$ cat config.mk
export PLATFORM = asap7
export DESIGN_NAME = temp_scan_ctrl
export DESIGN_NICKNAME = d
export VERILOG_FILES = /design/src/rtl/temp_scan_ctrl.sv
export SDC_FILE = /design/constraint.sdc
export NUM_CORES = 1
export LEC_CHECK = 0
export ABC_CLOCK_PERIOD_IN_PS = 590
export BUFFER_PORTS_ARGS = -buffer_cell BUFx2_ASAP7_75t_R
export CAP_MARGIN = 40
export CORE_ASPECT_RATIO = 1.4
export CORE_MARGIN = 0.75
export CORE_UTILIZATION = 50
export CORNER = TC
export CTS_CLUSTER_SIZE = 16
export DETAILED_ROUTE_END_ITERATION = 7
export GPL_TIMING_DRIVEN = 0
export PLACE_DENSITY = 0.74
export SLEW_MARGIN = 10
export SYNTH_ARGS = -nofsm -noshare
export SYNTH_HDL_FRONTEND = slang
export SYNTH_SLANG_ARGS = --single-unit
$ cat constraint.sdc
# times in ps, capacitances in fF
create_clock -name i_clk -period 590 [get_ports i_clk]
set_input_delay 118 -clock i_clk [delete_from_list [all_inputs] [get_ports i_clk]]
set_output_delay 118 -clock i_clk [all_outputs]
set_load 5 [all_outputs]
$ cat src/rtl/temp_scan_ctrl.sv
// Four-channel temperature scan controller: sequences the active-low channel select,
// captures each settled reading, then averages the scan and flags over-limit channels.
module temp_scan_ctrl #(
  parameter int SETTLE = 4
) (
  input  logic       i_clk,
  input  logic       i_rst_n,
  input  logic       i_start,
  input  logic       i_continuous,
  input  logic [9:0] i_hi_limit,
  input  logic [9:0] i_temp,
  output logic [3:0] o_select,
  output logic [9:0] o_temp0,
  output logic [9:0] o_temp1,
  output logic [9:0] o_temp2,
  output logic [9:0] o_temp3,
  output logic [9:0] o_avg,
  output logic [3:0] o_alarm,
  output logic       o_busy,
  output logic       o_done,
  output logic       o_valid
);

  typedef enum logic [2:0] {
    S_IDLE,
    S_SETTLE,
    S_CAPTURE,
    S_CALC,
    S_DONE
  } state_t;

  localparam logic [7:0] LP_CNT_LAST = 8'(SETTLE - 1);

  state_t      r_state;
  logic [1:0]  r_ch;
  logic [7:0]  r_cnt;
  logic [3:0]  r_select;
  logic [9:0]  r_temp [4];
  logic [9:0]  r_avg;
  logic [3:0]  r_alarm;
  logic        r_busy;
  logic        r_done;
  logic        r_valid;

  logic [1:0]  w_next_ch;
  logic [11:0] w_sum;

  assign w_next_ch = r_ch + 2'd1;
  assign w_sum     = {2'b00, r_temp[0]} + {2'b00, r_temp[1]}
                   + {2'b00, r_temp[2]} + {2'b00, r_temp[3]};

  always_ff @(posedge i_clk or negedge i_rst_n) begin
    if (!i_rst_n) begin
      r_state  <= S_IDLE;
      r_ch     <= 2'd0;
      r_cnt    <= 8'd0;
      r_select <= 4'b1111;
      for (int i = 0; i < 4; i++) r_temp[i] <= 10'd0;
      r_avg    <= 10'd0;
      r_alarm  <= 4'b0000;
      r_busy   <= 1'b0;
      r_done   <= 1'b0;
      r_valid  <= 1'b0;
    end else begin
      r_done <= 1'b0;
      unique case (r_state)
        S_IDLE: begin
          if (i_start) begin
            r_state  <= S_SETTLE;
            r_ch     <= 2'd0;
            r_cnt    <= 8'd0;
            r_select <= 4'b1110;
            r_busy   <= 1'b1;
          end
        end
        S_SETTLE: begin
          r_cnt <= r_cnt + 8'd1;
          if (r_cnt == LP_CNT_LAST) r_state <= S_CAPTURE;
        end
        S_CAPTURE: begin
          r_temp[r_ch]  <= i_temp;
          r_alarm[r_ch] <= (i_temp > i_hi_limit);
          if (r_ch != 2'd3) begin
            r_ch     <= w_next_ch;
            r_cnt    <= 8'd0;
            r_select <= ~(4'b0001 << w_next_ch);
            r_state  <= S_SETTLE;
          end else begin
            r_select <= 4'b1111;
            r_state  <= S_CALC;
          end
        end
        S_CALC: begin
          // Floor divide by four: drop the two LSBs of the 12-bit sum.
          r_avg   <= w_sum[11:2];
          r_done  <= 1'b1;
          r_valid <= 1'b1;
          r_state <= S_DONE;
        end
        S_DONE: begin
          if (i_continuous) begin
            r_state  <= S_SETTLE;
            r_ch     <= 2'd0;
            r_cnt    <= 8'd0;
            r_select <= 4'b1110;
          end else begin
            r_state <= S_IDLE;
            r_busy  <= 1'b0;
          end
        end
        default: begin
          r_state  <= S_IDLE;
          r_select <= 4'b1111;
          r_busy   <= 1'b0;
        end
      endcase
    end
  end

  assign o_select = r_select;
  assign o_temp0  = r_temp[0];
  assign o_temp1  = r_temp[1];
  assign o_temp2  = r_temp[2];
  assign o_temp3  = r_temp[3];
  assign o_avg    = r_avg;
  assign o_alarm  = r_alarm;
  assign o_busy   = r_busy;
  assign o_done   = r_done;
  assign o_valid  = r_valid;

endmodule

==> run_results.csv, run 1 <==
group,metric,value,unit
power,switchingPower,0.614,mW
grt,grt_pass1_vias,4537,
routing,m4_length,110,um
sta,fin_setup_tns,0,ps
critical_path,cp.arrival,515,ps
hold_path,min_path_type,"input port to asynchronous set/reset pin",
routing,firstDrtPassIters,4,
synthesis,syn_inst,472,
finish,multi_input_area,30.2,sq um
power,p_comb_frac,0.725,
clock_tree,clock_path_buffers,2,
sta,holdWs,51.7,ps
clock_tree,path_clk_slew,25,ps
finish,final_area,79.1,sq um
routing,m3WireLength,739,um
grt,grt_pass1_wl,2.13,mm
power,p_clk_frac,0.082,
sta,hold_violations,0,
clock_tree,cts_buffers,9,
critical_path,regToRegSetupSlack,125,ps
critical_path,r2r-start,"o_temp0[2]",
routing,highest_layer,"M5",
floorplanning,die_w,11.1,um
placed_design,port_buffers,84,
power,p_leak,52.5,nW
critical_path,endpoint_kind,"flip-flop",
routing,vias,4560,
synthesis,synth_cell_type_count,36,
synthesis,seq_area_frac_synth,0.437,
critical_path,critPathMaxFanout,4,
routing,route.layer.m2.wl,407,um
critical_path,start_kind,"flip-flop",
sta,finClkSkew,4.03,ps
synthesis,yosys_warnings,1,
routing,drc,0,
routing,first_iter_violations,137,
floorplanning,io_pins,85,
clock_tree,cts-root-buf,"BUFx4",
routing,wl_per_cell,1.75,um
finish,final_nets,686,
sta,fmax,2150,MHz
power,internal_power,0.770,mW
sta,grt_setup_unrepaired,"no",
finish,syn_to_final_growth,23.2,%
clock_tree,ctsHoldBuffers,0,
clock_tree,cts.sinks,74,
floorplanning,rows,49,
sta,finalSetupViolCount,0,
finish,drive_gt1_frac,0.329,
sta,fin_crit,465,ps
synthesis,synth_async_sr_flop_share,1.00,
power,switching_share,0.444,
placed_design,hpwlAfterDp,1.05,mm
critical_path,reg2regPathDepth,12,
critical_path,endpoint,"o_avg[7]",
synthesis,avgSynthCellArea,0.136,sq um
critical_path,reg2reg_to,"o_avg[7]",
run_status,status,"finished clean",
clock_tree,insertion_delay,63,ps
synthesis,synthFlopType,"DFFASRHQNx1",
finish,final_cells,745,
clock_tree,cts_resized,0,
clock_tree,tritoncts,"built",
floorplanning,die_y,14.9,um
critical_path,worst-setup-path-type,"flip-flop to flip-flop",
floorplanning,coreArea,126,sq um
synthesis,synth-seq-cells,74,
finish,fill_cells,730,
grt,grt_max_degree,31,
power,seq_power_share,0.193,
routing,via_per_inst,6.12,
routing,postRouteAntennaNets,0,
sta,max_slew_margin,0.616,
floorplanning,start_util,0.508,
placed_design,dpl_cell_area,77.1,sq um
finish,layout_common_cells,"110 x INVx1, 93 x BUFx2, 74 x DFFASRHQNx1, 74 x TIEHIx1, 55 x AO21x1",
run,drv_cap,0,
finish,final_common_cell,"INVx1",
synthesis,syn-cell-area,64.2,sq um
power,power_density,17500,mW/mm^2
floorplanning,die_area,165,sq um
finish,num_antenna_cells,0,
grt,grt_use_total,0.101,
grt,grt.overflow.total,0,
finish,regArea,28.1,sq um
placed_design,gp_congestion,0.589,
power,ir_worst_vdd,6280,uV
sta,drv_slew,0,
clock_tree,htreeDepth,3,
critical_path,critPathRequiredTime,640,ps
critical_path,worstSetupStartpoint,"o_temp0[2]",
routing,wl,1.31,mm
sta,tightest_slew,123,ps
sta,period_share,0.789,
placed_design,placedCellCount,729,
clock_tree,cts_setup_buffers,0,
-- metal layers --
layer  track usage  vias up
M1               -     1695
M3           0.227      253
M5          0.0335        0
M4          0.0249       69
M7               0        -
M2           0.201     2543
M6               0        0
-- Yosys cell counts, types with 4 or more instances --
master,instances,area [sq um]
AOI21x1,7,0.816
AND4x1,6,0.612
AO21x1,55,4.81
NAND2x1,22,1.92
XNOR2x1,5,0.875
OR3x1,5,0.437
OAI21x1,5,0.583
OA211x2,5,0.583
OA21x2,20,2.04
FAx1,20,4.08
MAJx2,8,1.05
BUFx3,4,0.350
BUFx2,10,0.729
XOR2x2,9,1.44
XNOR2x2,9,1.44
AND2x2,27,2.36
AO21x2,4,0.408
DFFASRHQNx1,74,28.1
AND3x1,4,0.350
NOR2x1,32,2.80
INVx1,110,4.81
OR2x2,9,0.787
-- final cells by class --
cell class / count / share of cell area
plain buffers: 14 / 0.0136
clock buffers: 14 / 0.0238
clock inverters: 2 / 0.00203
inverters: 111 / 0.0616
multi-input cells: 272 / 0.382
flip-flops and latches: 74 / 0.355
well taps: 98 / 0.0361
tie cells: 74 / 0.0409
repair buffers: 86 / 0.0857
-- kinds of logic (layout without fill, tap and decap cells) --
kind of cell | count (synthesis) | in the layout | synth area share
AO/OA/AOI/OAI | 112 | 112 | 0.180
XOR/XNOR | 23 | 23 | 0.0586
adder cells (fa/ha/maj) | 28 | 28 | 0.0799
buffers and inverters | 125 | 227 | 0.0926
flip-flops | 74 | 74 | 0.437
other | 1 | 74 | 0.000681
AND/OR/NAND/NOR | 109 | 109 | 0.151
-- flip-flops by register name (all words and copies together) (netlist names) --
| register | count |
|---|---|
| o_temp3 | 10 |
| r_ch | 2 |
| r_state | 3 |
| o_valid | 1 |
| o_busy | 1 |
| r_cnt | 8 |
| o_done | 1 |
| o_avg | 10 |
| o_temp1 | 10 |
| o_temp0 | 10 |
| o_temp2 | 10 |
| o_alarm | 4 |
| o_select | 4 |
-- power groups by stage --
stage | clock [mW] | combinational, mW | sequential, mW
floorplan | 0 | 0.873 | 0.266
detailed placement | 0 | 1.01 | 0.271
finish | 0.114 | 1.00 | 0.267
CTS | 0.115 | 1.01 | 0.267
global placement | 0 | 0.995 | 0.270
global route | 0.120 | 1.05 | 0.271
-- worst min path at each step --
stage	from	to	slack (ps)	cells after the start
after floorplan	o_valid	o_valid	54	1
after global placement	o_valid	o_valid	56	1
after detailed placement	o_valid	o_valid	56	1
after CTS	i_rst_n	o_avg[9]	51	1
after global routing	i_rst_n	o_avg[9]	49	1
final	i_rst_n	o_avg[9]	52	1
-- metrics by stage --
step / util / setup WS (ps) / total power [mW]
after floorplan: - / 128 / 1.14
after global placement: 0.604 / 136 / 1.27
after detailed placement: 0.609 / 129 / 1.28
after CTS: 0.626 / 125 / 1.39
after global routing: 0.626 / 103 / 1.44
final: 0.626 / 125 / 1.38
-- worst max-delay path, cell delays in order, from the launching register on --
cell and delay [ps]:
DFFASRHQNx1 68, INVx1 25, FAx1 40, INVx1 18, FAx1 83, INVx1 30, FAx1 31, MAJx2 35
MAJx2 31, OA21x2 28, OAI21x1 16, XOR2x2 26, AO21x1 18
Note: power is estimated with default switching activity, not from simulation.
==> run 2: changes to the inputs <==
Settings changed: ABC_CLOCK_PERIOD_IN_PS 590 to 470.
Clock period 590 ps to 470 ps, I/O delays scaled along.
==> run_results.csv, run 2 (same netlist as run 1, synthesis figures left out) <==
group,metric,value,unit
clock_tree,clock_path_buffers,2,
placed_design,port_buffers,84,
finish,drive_gt1_frac,0.337,
floorplanning,start_util,0.508,
placed_design,gp_congestion,0.589,
placed_design,hpwlAfterDp,1.05,mm
placed_design,dpl_cell_area,77.1,sq um
sta,max_slew_margin,0.615,
critical_path,endpoint_kind,"flip-flop",
finish,multi_input_area,30.2,sq um
finish,num_antenna_cells,0,
sta,period_share,0.969,
routing,firstDrtPassIters,4,
grt,grt_pass1_vias,4537,
grt,grt_max_degree,31,
run_status,status,"finished clean",
finish,layout_common_cells,"108 x INVx1, 93 x BUFx2, 74 x DFFASRHQNx1, 74 x TIEHIx1, 55 x AO21x1",
grt,grt_use_total,0.101,
run,drv_cap,0,
critical_path,worst-setup-path-type,"flip-flop to flip-flop",
routing,first_iter_violations,148,
routing,wl,1.30,mm
sta,finalSetupViolCount,0,
sta,fin_crit,456,ps
clock_tree,htreeDepth,3,
critical_path,crit_path_frequent_cell,"INVx1",
sta,grt_setup_unrepaired,"no",
routing,wl_per_cell,1.74,um
clock_tree,path_clk_slew,24,ps
sta,fmax,2200,MHz
sta,fin_setup_tns,0,ps
critical_path,start_kind,"flip-flop",
power,power_density,22300,mW/mm^2
routing,via_per_inst,6.08,
power,ir_worst_vdd,8290,uV
finish,regArea,28.1,sq um
sta,finClkSkew,4.07,ps
critical_path,critPathRequiredTime,517,ps
clock_tree,cts-root-buf,"BUFx4",
routing,drc,0,
critical_path,critPathMaxFanout,4,
finish,final_nets,691,
floorplanning,die_area,165,sq um
floorplanning,coreArea,126,sq um
critical_path,cp.arrival,502,ps
floorplanning,die_y,14.9,um
critical_path,crit_slowest_cell,"FAx1",
finish,final_area,79.6,sq um
clock_tree,cts_buffers,9,
sta,hold_violations,0,
clock_tree,tritoncts,"built",
finish,final_common_cell,"INVx1",
clock_tree,cts.sinks,74,
routing,vias,4560,
critical_path,crit_chain,"INVx1 -> FAx1 -> INVx1 -> FAx1 -> XOR2x2 -> AND4x1 -> INVx1 -> OA21x2 -> XOR2x2 -> OA21x2",
critical_path,slowest_delay,92,ps
routing,postRouteAntennaNets,0,
floorplanning,rows,49,
hold_path,min_path_type,"input port to asynchronous set/reset pin",
finish,fill_cells,728,
floorplanning,io_pins,85,
sta,drv_slew,0,
clock_tree,insertion_delay,63,ps
finish,syn_to_final_growth,23.9,%
power,p_leak,53.1,nW
floorplanning,die_w,11.1,um
sta,tightest_slew,123,ps
grt,grt.overflow.total,0,
grt,grt_pass1_wl,2.13,mm
clock_tree,ctsHoldBuffers,0,
[run 2: cell count changes in the layout (fill, tap and decap cells not counted), sizes merged]
| cell | delta |
|---|---|
| BUF | +5 |
[run 2: per-stage QoR]
step / hold WS [ps] / total power, mW / setup slack (ps) / cells / utilization
2_1_floorplan: 53.9 / 1.43 / 8.45 / 545 / -
3_3_place_gp: 55.8 / 1.59 / 16.2 / 727 / 0.604
3_5_place_dp: 55.6 / 1.61 / 8.83 / 729 / 0.609
4_1_cts: 26.8 / 1.75 / 5.33 / 745 / 0.626
5_1_grt: 24.8 / 1.85 / 2.29 / 750 / 0.629
6_report: 27.6 / 1.78 / 14.5 / 750 / 0.629
[run 2: final cells by class]
| class | instances | share of cell area |
|---|---|---|
| clock inverter | 2 | 0.00202 |
| multi-input combinational | 272 | 0.379 |
| timing repair buffer | 91 | 0.0907 |
| tie | 74 | 0.0407 |
| inverter | 111 | 0.0616 |
| clock buffer | 14 | 0.0236 |
| tap | 98 | 0.0359 |
| buffer | 14 | 0.0136 |
| sequential | 74 | 0.353 |
[run 2: final timing paths]
check                           startpoint    endpoint  slack (ps)  cells past startpoint
min in group i_clk                 o_valid     o_valid          55                      1
max in group asynchronous          i_rst_n  o_temp2[1]         343                      3
worst min-delay path               i_rst_n    o_avg[9]          28                      1
worst min register to register     o_valid     o_valid          55                      1
worst max register to register  o_temp0[7]    o_avg[8]          14                     10
worst max-delay path            o_temp0[7]    o_avg[8]          14                     10
[run 2: per-layer routing]
layer	wire length, um	vias to the layer above	track usage	part of all wire
M7	0	-	0	0
M6	0	0	0	0
M5	50	0	0.0335	0.038
M4	108	71	0.0249	0.083
M3	740	251	0.227	0.57
M2	405	2535	0.201	0.31
M1	-	1703	-	-
[run 2: what timing repair did]
item	in CTS	in global routing
endpoints found under the setup margin	0	4
setup buffers	0	5
hold endpoints to repair	0	0
resized for setup	0	2
[run 2: power breakdown]
group | switching [mW] | leakage [nW] | total, mW | internal, mW
combinational | 0.662 | 38.0 | 1.30 | 0.637
sequential | 0.0526 | 12.5 | 0.335 | 0.283
clock | 0.0657 | 2.65 | 0.143 | 0.0769
[run 2: worst max-delay path, delay by kind of cell, from the launching register on]
kind                     cells  cell delay (ps)
adder cells (fa/ha/maj)      2              145
AND/OR/NAND/NOR              1               34
flip-flops                   1               67
XOR/XNOR                     2               93
AO/OA/AOI/OAI                2               43
buffers and inverters        3               54
